[src/rtl/vend_change_controller.sv]
// Vending-machine change controller.
// Accepts a purchase against the upstream credit total, checks the price,
// releases the product and pays change one coin per cycle, largest coin
// first, from a snapshot of the coin inventory taken when the purchase is
// approved.
//
// Handshake: purchase is a level sampled only while busy is low (IDLE);
// busy high means the request is not accepted. done pulses once per
// accepted purchase, and clear_credit pulses only when the product was
// actually released.
module vend_change_controller #(
    parameter int VAL_W = 16,
    parameter int CNT_W = 8
) (
    input  logic             clock,
    input  logic             reset,
    input  logic             purchase,
    input  logic [VAL_W-1:0] credit,
    input  logic [VAL_W-1:0] price,
    input  logic [CNT_W-1:0] inv_500,
    input  logic [CNT_W-1:0] inv_1000,
    input  logic [CNT_W-1:0] inv_2000,
    input  logic [CNT_W-1:0] inv_5000,
    output logic             busy,
    output logic             dispense,
    output logic [3:0]       coin_out,
    output logic [VAL_W-1:0] change_left,
    output logic             clear_credit,
    output logic             done,
    output logic [3:0]       error,
    output logic [2:0]       state_dbg
);

    typedef enum logic [2:0] {
        IDLE     = 3'd0,
        CHECK    = 3'd1,
        DISPENSE = 3'd2,
        CHANGE   = 3'd3,
        FINISH   = 3'd4,
        FAIL     = 3'd5
    } state_t;

    localparam logic [VAL_W-1:0] D500  = VAL_W'(500);
    localparam logic [VAL_W-1:0] D1000 = VAL_W'(1000);
    localparam logic [VAL_W-1:0] D2000 = VAL_W'(2000);
    localparam logic [VAL_W-1:0] D5000 = VAL_W'(5000);

    localparam logic [CNT_W-1:0] CNT_ONE = CNT_W'(1);

    state_t           state, state_n;
    logic [VAL_W-1:0] credit_l, credit_l_n;
    logic [VAL_W-1:0] price_l, price_l_n;
    logic [CNT_W-1:0] cnt_500, cnt_500_n;
    logic [CNT_W-1:0] cnt_1000, cnt_1000_n;
    logic [CNT_W-1:0] cnt_2000, cnt_2000_n;
    logic [CNT_W-1:0] cnt_5000, cnt_5000_n;
    logic             busy_n;
    logic             dispense_n;
    logic [3:0]       coin_out_n;
    logic [VAL_W-1:0] change_left_n;
    logic             clear_credit_n;
    logic             done_n;
    logic [3:0]       error_n;
    logic             picked;

    assign state_dbg = state;

    // Register the state, the transaction snapshot and every output.
    always_ff @(posedge clock or negedge reset) begin
        if (!reset) begin
            state        <= IDLE;
            credit_l     <= '0;
            price_l      <= '0;
            cnt_500      <= '0;
            cnt_1000     <= '0;
            cnt_2000     <= '0;
            cnt_5000     <= '0;
            busy         <= 1'b0;
            dispense     <= 1'b0;
            coin_out     <= 4'b0000;
            change_left  <= '0;
            clear_credit <= 1'b0;
            done         <= 1'b0;
            error        <= 4'b0000;
        end else begin
            state        <= state_n;
            credit_l     <= credit_l_n;
            price_l      <= price_l_n;
            cnt_500      <= cnt_500_n;
            cnt_1000     <= cnt_1000_n;
            cnt_2000     <= cnt_2000_n;
            cnt_5000     <= cnt_5000_n;
            busy         <= busy_n;
            dispense     <= dispense_n;
            coin_out     <= coin_out_n;
            change_left  <= change_left_n;
            clear_credit <= clear_credit_n;
            done         <= done_n;
            error        <= error_n;
        end
    end

    // Next-state and next-output decode; pulses default low, values hold.
    always_comb begin
        state_n        = state;
        credit_l_n     = credit_l;
        price_l_n      = price_l;
        cnt_500_n      = cnt_500;
        cnt_1000_n     = cnt_1000;
        cnt_2000_n     = cnt_2000;
        cnt_5000_n     = cnt_5000;
        dispense_n     = 1'b0;
        coin_out_n     = 4'b0000;
        change_left_n  = change_left;
        clear_credit_n = 1'b0;
        done_n         = 1'b0;
        error_n        = error;
        picked         = 1'b0;

        case (state)
            IDLE: begin
                if (purchase) begin
                    error_n       = 4'b0000;
                    change_left_n = '0;
                    credit_l_n    = credit;
                    price_l_n     = price;
                    state_n       = CHECK;
                end
            end
            CHECK: begin
                if (price_l == '0) begin
                    error_n = 4'b0001;
                    state_n = FAIL;
                end else if (credit_l < price_l) begin
                    error_n = 4'b0010;
                    state_n = FAIL;
                end else begin
                    // Inventory is frozen here; later inv_* changes are ignored.
                    change_left_n = credit_l - price_l;
                    cnt_500_n     = inv_500;
                    cnt_1000_n    = inv_1000;
                    cnt_2000_n    = inv_2000;
                    cnt_5000_n    = inv_5000;
                    state_n       = DISPENSE;
                end
            end
            DISPENSE: begin
                dispense_n = 1'b1;
                state_n    = CHANGE;
            end
            CHANGE: begin
                if (change_left == '0) begin
                    state_n = FINISH;
                end else if (change_left >= D5000 && cnt_5000 != '0) begin
                    coin_out_n    = 4'b1000;
                    change_left_n = change_left - D5000;
                    cnt_5000_n    = cnt_5000 - CNT_ONE;
                    picked        = 1'b1;
                end else if (change_left >= D2000 && cnt_2000 != '0) begin
                    coin_out_n    = 4'b0100;
                    change_left_n = change_left - D2000;
                    cnt_2000_n    = cnt_2000 - CNT_ONE;
                    picked        = 1'b1;
                end else if (change_left >= D1000 && cnt_1000 != '0) begin
                    coin_out_n    = 4'b0010;
                    change_left_n = change_left - D1000;
                    cnt_1000_n    = cnt_1000 - CNT_ONE;
                    picked        = 1'b1;
                end else if (change_left >= D500 && cnt_500 != '0) begin
                    coin_out_n    = 4'b0001;
                    change_left_n = change_left - D500;
                    cnt_500_n     = cnt_500 - CNT_ONE;
                    picked        = 1'b1;
                end else begin
                    // Owed amount cannot be paid: report it and keep the balance.
                    error_n = 4'b0100;
                    state_n = FINISH;
                end
                // Leave straight after the last coin so done follows one cycle later.
                if (picked && change_left_n == '0) begin
                    state_n = FINISH;
                end
            end
            FINISH: begin
                done_n         = 1'b1;
                clear_credit_n = 1'b1;
                state_n        = IDLE;
            end
            FAIL: begin
                done_n  = 1'b1;
                state_n = IDLE;
            end
            default: begin
                state_n = IDLE;
            end
        endcase

        busy_n = (state_n != IDLE);
    end

endmodule

[config.mk]
export PLATFORM = asap7
export DESIGN_NAME = vend_change_controller
export DESIGN_NICKNAME = d
export VERILOG_FILES = /design/src/rtl/vend_change_controller.sv
export SDC_FILE = /design/constraint.sdc
export NUM_CORES = 1
export LEC_CHECK = 0
export BUFFER_PORTS_ARGS = -buffer_cell BUFx3_ASAP7_75t_R
export CORE_ASPECT_RATIO = 0.5
export CORE_MARGIN = 1
export CORE_UTILIZATION = 25
export CORNER = WC
export DETAILED_ROUTE_END_ITERATION = 8
export GPL_TIMING_DRIVEN = 0
export PLACE_DENSITY_LB_ADDON = 0.05
export SLEW_MARGIN = 25
export SYNTH_ARGS = -nofsm -noshare
export SYNTH_HDL_FRONTEND = slang
export SYNTH_SLANG_ARGS = --single-unit
[constraint.sdc]
# times in ps, capacitances in fF
create_clock -name clock -period 880 [get_ports clock]
set_clock_uncertainty 5 [all_clocks]
set_input_delay 176 -clock clock [delete_from_list [all_inputs] [get_ports clock]]
set_output_delay 176 -clock clock [all_outputs]
set_load 2 [all_outputs]
==> reports/qor.yml, run 1 <==
fillers: 2153
most_frequent_standard_cell_in_the_layout_excluding_fill_and_tap_cells: "BUFx3_ASAP7_75t_R"
timing.setup.critical_path_class: "reg2reg"
avgSynthCellArea_um2: 0.133
antenna_cells_inserted: 0
ys_seq_area_share_pct: 31.9
yosys.cell_types.count: 50
drc: 0
worst_path_largest_cell_delay_ps: 105
chipHeight_um: 16.9
layout-area-overhead-vs-synth_pct: 17.8
detail_route.wl_per_cell_um: 2.90
max_slew.worst_pin.slew_ps: 184
cts.sinks: 94
dpl.hpwl_um: 2620
wl_m4_um: 208
clock_latency_ps: 84
nets: 1115
dieArea_um2: 540
drt_first_iter_violations: 194
max-vdd-ir-drop_v: 0.00171
routed_wire_length_um: 3450
coreArea_um2: 443
ctsLongestPathBuffers: 2
yosys.area.top_type: "DFFASRHQNx1_ASAP7_75t_R"
via_per_inst: 7.63
hold_class: "reg2reg"
dr_wl_m3_um: 1610
run_status: "finished clean"
final_ant_viol_nets: 0
boundaryPins: 98
detail_route.wirelength.m2_um: 1550
placementRows: 55
setup_repair_after_global_routing_missed_its_margin: "yes"
globalRoute.totalOverflow: 0
timing.reg2reg.worst_path_depth: 16
timing.final.hold_violations: 0
place.port_buffers: 96
cts_buffers: 9
die_width_um: 31.9
yosys_register_bits: 94
critical-path-slowest-cell: "DFFASRHQNx1_ASAP7_75t_R"
grt_pass1_vias: 8193
cp_max_fo: 10
leakage_nw: 1300
synth_flop_cell: "DFFASRHQNx1_ASAP7_75t_R"
grt_pass1_wl_um: 5000
min_period_over_period_pct: 96.7
clock.fmax_ghz: 1.17
fraction_of_layout_instances_using_a_drive_strength_above_1_pct: 34.6
track_usage_pct: 7.70
final_cell_mix: "BUFx3_ASAP7_75t_R (103), DFFASRHQNx1_ASAP7_75t_R (94), TIEHIx1_ASAP7_75t_R (94)"
max_slew_margin_pct: 42.5
critPathRequiredTime_ps: 927
postSynthCellCount: 841
cts_tree: "done"
report.final.setup_viol: 0
grt_start_max_net_pins: 39
power_density_nw_per_um2: 7930
yosys-top-cells-area: "DFFASRHQNx1_ASAP7_75t_R (32%), AO21x1_ASAP7_75t_R (6.3%), AND3x1_ASAP7_75t_R (4.9%), NOR2x1_ASAP7_75t_R (4.9%), XNOR2x2_ASAP7_75t_R (4.7%)"
clk_pin_slew_worst_paths_ps: 29
timing.final.crit_period_ps: 851
finalMaxSlewViolations: 0
cp_data_arrival_time_ps: 898
top_layer: "M5"
cp_cell_sequence: "INVx1 > NAND2x1 > FAx1 > FAx1 > INVx1 > FAx1 > MAJx2 > AO21x2 > AND5x1 > AO221x2 > AO21x2 > AO21x2 > NAND2x1 > BUFx4f > AO32x1 > BUFx2"
synthArstFlopShare_pct: 100
clock_tree.htree_level_count: 3
max-cap-violations: 0
count_of_yosys_warnings_during_synthesis: 1
clock_tree.root_cell: "BUFx8_ASAP7_75t_R"
routabilityCongestion: 0.579
netlist_area_um2: 112
initial_cell_density_of_the_core_pct: 25.2
dr_total_vias: 9052
post_synth_top_area_share_pct: 31.9
crit_path_start_kind: "register"
drt-pass1-iter-count: 4
fin_ws_ps: 28.9
timing.critical_path.to_type: "register"
whs_path_depth: 1
final.setup.tns_ps: 0
detailedPlace.worstSlack_ps: 0.451
[cell usage after synthesis, types with 6 or more instances]
library cell,number
NAND2x1_ASAP7_75t_R,32
AND4x1_ASAP7_75t_R,27
OR3x1_ASAP7_75t_R,32
BUFx2_ASAP7_75t_R,52
AND3x1_ASAP7_75t_R,62
OA211x2_ASAP7_75t_R,23
AOI22x1_ASAP7_75t_R,11
OR2x2_ASAP7_75t_R,11
XNOR2x2_ASAP7_75t_R,33
AND5x1_ASAP7_75t_R,8
OAI22x1_ASAP7_75t_R,25
AO32x1_ASAP7_75t_R,10
OAI21x1_ASAP7_75t_R,13
NAND3x1_ASAP7_75t_R,6
INVx1_ASAP7_75t_R,64
AO21x2_ASAP7_75t_R,8
AND2x2_ASAP7_75t_R,37
OR4x1_ASAP7_75t_R,12
BUFx3_ASAP7_75t_R,9
AO221x1_ASAP7_75t_R,9
DFFASRHQNx1_ASAP7_75t_R,94
AO22x2_ASAP7_75t_R,7
AOI21x1_ASAP7_75t_R,27
AO21x1_ASAP7_75t_R,80
AOI211x1_ASAP7_75t_R,6
OA21x2_ASAP7_75t_R,26
NOR2x1_ASAP7_75t_R,62
[where the power goes]
| part | total, mW | internal [mW] | switching (mW) |
|---|---|---|---|
| logic | 0.750 | 0.366 | 0.383 |
| registers | 0.217 | 0.165 | 0.0524 |
| clock network | 0.0746 | 0.0374 | 0.0371 |
[cell families (layout without fill, tap and decap cells)]
group | count (synthesis) | count (layout) | share of synthesized area (%)
flip-flops | 94 | 94 | 31.9
adder cells (fa/ha/maj) | 9 | 9 | 1.32
AO/OA/AOI/OAI | 268 | 268 | 28.7
buffers and inverters | 135 | 250 | 7.82
XOR/XNOR | 37 | 37 | 5.32
AND/OR/NAND/NOR | 296 | 296 | 24.9
other | 2 | 95 | 0.0784
[metrics by stage]
step / hold WS (ps) / std cells / total power [mW] / cell area, µm² / util [%]
after floorplan: 74.3 / 934 / 0.834 / 116 / -
after global placement: 79.0 / 1168 / 0.971 / 128 / 28.9
after detailed placement: 79.7 / 1170 / 0.971 / 129 / 29.1
after CTS: 77.8 / 1187 / 1.05 / 131 / 29.7
after global routing: 75.8 / 1187 / 1.09 / 131 / 29.7
final: 80.0 / 1187 / 1.04 / 131 / 29.7
[cell type report]
| class | count | area (µm²) | share of cell area (%) |
|---|---|---|---|
| multi-input cells | 610 | 67.1 | 51.1 |
| flip-flops and latches | 94 | 35.6 | 27.1 |
| repair buffers | 99 | 9.29 | 7.07 |
| plain buffers | 67 | 5.76 | 4.38 |
| tie cells | 95 | 4.16 | 3.16 |
| well taps | 138 | 4.02 | 3.06 |
| inverters | 68 | 3.03 | 2.31 |
| clock buffers | 14 | 2.17 | 1.65 |
| clock inverters | 2 | 0.175 | 0.133 |
[what timing repair did]
action | 4_1_cts | 5_1_grt
hold endpoints to repair | 0 | 0
pin swaps | 0 | 1
hold buffers | 0 | 0
resized for setup | 0 | 3
setup buffers | 1 | 0
setup endpoints to repair | 1 | 1
[metal layers]
metal,vias up,track usage [%]
M1,3316,-
M2,5189,19.0
M3,455,15.0
M4,92,1.98
M5,0,1.44
M6,0,0
M7,-,0
[path summary, 6_finish.rpt]
path | startpoint | end | slack (ps)
worst max register to register | price_l[0] | change_left[9] | 29
worst min register to register | cnt_500[2] | cnt_500[2] | 80
worst max-delay path | price_l[0] | change_left[9] | 29
worst min-delay path | cnt_500[2] | cnt_500[2] | 80
min in group asynchronous | reset | cnt_2000[5] | 82
max in group asynchronous | reset | credit_l[9] | 686
[worst max-delay path: cells and delay by family (launching register included)]
family,cells,cell delay [ps]
compound gates,5,264
fa+ha+maj,4,199
buf+inv,4,139
flops,1,105
simple gates,3,105
[registers in the layout, indices dropped and copies added (netlist names)]
name          flops
state_dbg         3
change_left      16
error             3
busy              1
cnt_1000          8
dispense          1
clear_credit      1
coin_out          4
cnt_2000          8
credit_l         16
cnt_5000          8
done              1
cnt_500           8
price_l          16
(Power assumes the default switching activity.)
==> run 2: changes to the inputs <==
- MAX_ROUTING_LAYER: not set -> M5
==> reports/qor.yml, run 2 (synthesized netlist as in run 1, its figures left out) <==
timing.critical_path.to_type: "register"
clock.fmax_ghz: 1.17
critPathRequiredTime_ps: 928
clock_latency_ps: 84
max-vdd-ir-drop_v: 0.00172
dr_total_vias: 9000
hold_class: "reg2reg"
placed_cells: 1170
report.final.setup_viol: 0
dieArea_um2: 540
max-cap-violations: 0
clk_pin_slew_worst_paths_ps: 29
clock_tree.root_cell: "BUFx8_ASAP7_75t_R"
layout.core_utilization_pct: 29.7
grt_pass1_wl_um: 5010
drt_first_iter_violations: 219
dpl.hpwl_um: 2620
leakage_nw: 1300
chipHeight_um: 16.9
track_usage_pct: 10.0
timing.final.crit_period_ps: 853
max_slew_margin_pct: 42.9
most_frequent_standard_cell_in_the_layout_excluding_fill_and_tap_cells: "BUFx3_ASAP7_75t_R"
grt_pass1_vias: 8169
cp_data_arrival_time_ps: 900
final_cell_area_um2: 131
min_period_over_period_pct: 96.9
via_per_inst: 7.58
layout-area-overhead-vs-synth_pct: 17.8
globalRoute.totalOverflow: 0
cts_hold_buf: 0
setup_repair_after_global_routing_missed_its_margin: "yes"
cts_buffers: 9
power.total_mw: 1.04
timing.setup.critical_path_class: "reg2reg"
placementRows: 55
finalMaxSlewViolations: 0
clock_tree.htree_level_count: 3
crit_path_start_kind: "register"
routed_wire_length_um: 3440
final_cell_mix: "BUFx3_ASAP7_75t_R (103), DFFASRHQNx1_ASAP7_75t_R (94), TIEHIx1_ASAP7_75t_R (94)"
power_density_nw_per_um2: 7930
number_of_non_filler_instances_in_the_completed_layout: 1187
place.port_buffers: 96
run_status: "finished clean"
initial_cell_density_of_the_core_pct: 25.2
cts.sinks: 94
drc: 0
biggestRegsByFlops: "change_left: 16 flops, credit_l: 16 flops, price_l: 16 flops"
final.setup.tns_ps: 0
boundaryPins: 98
fraction_of_layout_instances_using_a_drive_strength_above_1_pct: 34.6
ctsLongestPathBuffers: 2
cp_max_fo: 10
dpl-instance-area_um2: 129
coreArea_um2: 443
cts_tree: "done"
max_slew.worst_pin.slew_ps: 183
nets: 1115
detail_route.wl_per_cell_um: 2.90
die_width_um: 31.9
grt_start_max_net_pins: 39
routabilityCongestion: 0.643
final_ant_viol_nets: 0
antenna_cells_inserted: 0
drt-pass1-iter-count: 4
timing.final.hold_violations: 0
[run 2: final cells by class]
type	instances	area (µm²)
tie	95	4.16
buffer	67	5.76
tap	138	4.02
sequential	94	35.6
inverter	68	3.03
clock buffer	14	2.17
fill	2153	311
multi-input combinational	610	67.1
clock inverter	2	0.175
timing repair buffer	99	9.29
[run 2: path summary, 6_finish.rpt]
kind                             from              to  slack, ps  depth (start not counted)
hold / removal             cnt_500[2]      cnt_500[2]         79                          1
max in group asynchronous       reset     credit_l[9]        685                          2
setup / recovery           price_l[0]  change_left[9]         27                         16
setup reg to reg           price_l[0]  change_left[9]         27                         16
hold reg to reg            cnt_500[2]      cnt_500[2]         79                          1
min in group asynchronous       reset     cnt_2000[5]         82                          1
[run 2: what timing repair did]
action	in CTS	in global routing
setup endpoints to repair	1	1
setup buffers	1	0
endpoints found under the hold margin	0	0
gates resized for setup	0	3
pin swaps	0	1
[run 2: report_power, final]
group / internal (mW) / switching, mW / total (mW)
sequential: 0.165 / 0.0524 / 0.217
combinational: 0.366 / 0.384 / 0.750
clock: 0.0374 / 0.0370 / 0.0745
total: 0.568 / 0.473 / 1.04
[run 2: through the flow]
| step | hold slack [ps] | setup WS (ps) |
|---|---|---|
| global route | 75.6 | -1.01 |
| detailed placement | 79.7 | 0.330 |
| CTS | 77.8 | 18.2 |
| global placement | 79.0 | -2.49 |
| finish | 79.1 | 27.2 |
| floorplan | 74.3 | 85.8 |
[run 2: metal layers]
layer	global-route usage (%)	vias up	wire, µm
M1	-	3316	-
M2	19.1	5171	1540
M3	15.0	424	1610
M4	1.95	89	204
M5	1.51	0	88
M6	-	0	0
M7	-	-	0
[run 2: worst max-delay path, cell delays in order, from the launching register on]
cell and delay, ps:
DFFASRHQNx1_ASAP7_75t_R 105, INVx1_ASAP7_75t_R 25, NAND2x1_ASAP7_75t_R 20, FAx1_ASAP7_75t_R 47, FAx1_ASAP7_75t_R 42, INVx1_ASAP7_75t_R 38
FAx1_ASAP7_75t_R 53, MAJx2_ASAP7_75t_R 59, AO21x2_ASAP7_75t_R 44, AND5x1_ASAP7_75t_R 41, AO221x2_ASAP7_75t_R 65, AO21x2_ASAP7_75t_R 52
AO21x2_ASAP7_75t_R 61, NAND2x1_ASAP7_75t_R 44, BUFx4f_ASAP7_75t_R 50, AO32x1_ASAP7_75t_R 44, BUFx2_ASAP7_75t_R 27
==> run 3: changes to the inputs <==
- CORE_ASPECT_RATIO: 0.5 -> not set
- CORE_UTILIZATION: 25 -> 60
==> reports/qor.yml, run 3 (synthesized netlist as in run 1, its figures left out) <==
grt_use_m2_pct: 30.6
global_route.peak_usage_layer: "M2"
hold_class: "in2async"
max_slew.worst_pin.slew_ps: 176
drt_first_iter_violations: 262
grt_pass1_wl_um: 4120
max-vdd-ir-drop_v: 0.00210
run_status: "finished clean"
fillers: 1060
clk_pin_slew_worst_paths_ps: 45
drc: 0
globalRoute.totalOverflow: 0
detail_route.wl_per_cell_um: 2.28
initial_cell_density_of_the_core_pct: 60.7
most_frequent_standard_cell_in_the_layout_excluding_fill_and_tap_cells: "BUFx3_ASAP7_75t_R"
dpl.hpwl_um: 2010
timing.final.hold_violations: 0
track_usage_pct: 17.0
max-cap-violations: 0
timing.setup.critical_path_class: "reg2reg"
final_cell_mix: "BUFx3_ASAP7_75t_R (104), DFFASRHQNx1_ASAP7_75t_R (94), TIEHIx1_ASAP7_75t_R (94)"
biggestRegsByFlops: "change_left: 16 flops, credit_l: 16 flops, price_l: 16 flops"
report.final.setup_viol: 0
power_density_nw_per_um2: 7810
clock_tree.htree_level_count: 3
grt_util_m3_pct: 27.4
clock.fmax_ghz: 1.16
routed_wire_length_um: 2620
timing.critical_path.to_type: "register"
ctsLongestPathBuffers: 2
cts_tree: "done"
final_ant_viol_nets: 0
leakage_nw: 1280
fraction_of_layout_instances_using_a_drive_strength_above_1_pct: 34.7
routabilityCongestion: 0.681
clock_latency_ps: 99
crit_path_start_kind: "register"
timing.reg2reg.worst_path_depth: 16
critical_path.reg2reg.startpoint: "price_l[0]"
grt_start_max_net_pins: 41
dr_total_vias: 8928
antenna_cells_inserted: 0
cts.sinks: 94
coreArea_um2: 184
critPathRequiredTime_ps: 945
setup_repair_after_global_routing_missed_its_margin: "no"
seqCellArea_um2: 35.6
via_per_inst: 7.76
min_period_over_period_pct: 98.2
cts_hold_buf: 0
layout-area-overhead-vs-synth_pct: 16.4
fin_worst_hold_slack_ps: 56.0
placementRows: 50
cts_buffers: 9
dieArea_um2: 244
grt_pass1_vias: 8066
reg2reg_to: "change_left[9]"
timing.final.crit_period_ps: 864
place.port_buffers: 96
cp_data_arrival_time_ps: 930
setup.reg_to_reg.worst_slack_ps: 16
drt-pass1-iter-count: 4
clock_tree.root_cell: "BUFx4_ASAP7_75t_R"
final.setup.tns_ps: 0
cts-resized-gates: 0
area_of_the_multi_input_gates_um2: 67.1
die_width_um: 15.6
boundaryPins: 98
grt_util_m4_pct: 3.09
finalMaxSlewViolations: 0
cp_max_fo: 10
nets: 1116
chipHeight_um: 15.6
max_slew_margin_pct: 45.1
run 3: final cells by class:
| cell class | instances | share of cell area (%) |
|---|---|---|
| flip-flops and latches | 94 | 27.5 |
| clock buffers | 13 | 1.19 |
| repair buffers | 100 | 7.12 |
| clock inverters | 3 | 0.382 |
| multi-input cells | 610 | 51.7 |
| inverters | 68 | 2.34 |
| well taps | 100 | 2.25 |
| plain buffers | 67 | 4.38 |
| tie cells | 95 | 3.20 |
run 3: critical path, cell delays in order, from the launching register on:
cell and delay [ps]:
DFFASRHQNx1_ASAP7_75t_R 115, INVx1_ASAP7_75t_R 26, NAND2x1_ASAP7_75t_R 20, FAx1_ASAP7_75t_R 45, FAx1_ASAP7_75t_R 40, INVx1_ASAP7_75t_R 33
FAx1_ASAP7_75t_R 49, MAJx2_ASAP7_75t_R 59, AO21x2_ASAP7_75t_R 44, AND5x1_ASAP7_75t_R 43, AO221x2_ASAP7_75t_R 66, AO21x2_ASAP7_75t_R 51
AO21x2_ASAP7_75t_R 57, NAND2x1_ASAP7_75t_R 43, BUFx3_ASAP7_75t_R 56, AO32x1_ASAP7_75t_R 50, BUFx2_ASAP7_75t_R 30
run 3: per-stage QoR:
step / instance area (µm²) / power [mW] / utilization, % / instances / setup WS, ps
final: 130 / 1.01 / 70.7 / 1150 / 15.9
after global routing: 130 / 1.05 / 70.7 / 1150 / 2.11
after CTS: 130 / 1.01 / 70.6 / 1148 / 16.8
after detailed placement: 128 / 0.945 / 69.5 / 1132 / 22.2
after global placement: 127 / 0.939 / 69.1 / 1130 / 26.1
after floorplan: 116 / 0.834 / - / 934 / 85.8
run 3: per-layer routing:
metal / wire [µm] / vias to the layer above
M7: 0 / -
M6: 0 / 0
M5: 66 / 0
M1: - / 3317
M2: 897 / 4836
M4: 320 / 93
M3: 1340 / 682
run 3: how the worst max path moves through the flow:
stage	from	to	slack [ps]	cells after the start
2_1_floorplan	price_l[0]	cnt_500[5]	86	16
3_3_place_gp	price_l[0]	change_left[9]	26	16
3_5_place_dp	price_l[0]	change_left[9]	22	16
4_1_cts	price_l[0]	change_left[9]	17	16
5_1_grt	price_l[0]	change_left[9]	2	16
6_report	price_l[0]	change_left[9]	16	16
run 3: power breakdown:
group / switching (mW) / internal, mW
registers: 0.0520 / 0.164
clock network: 0.0346 / 0.0266
logic: 0.370 / 0.365
run 3: repair_timing:
action | CTS | global route
endpoints found under the hold margin | 0 | 0
setup buffers | 0 | 2
setup endpoints to repair | 0 | 1
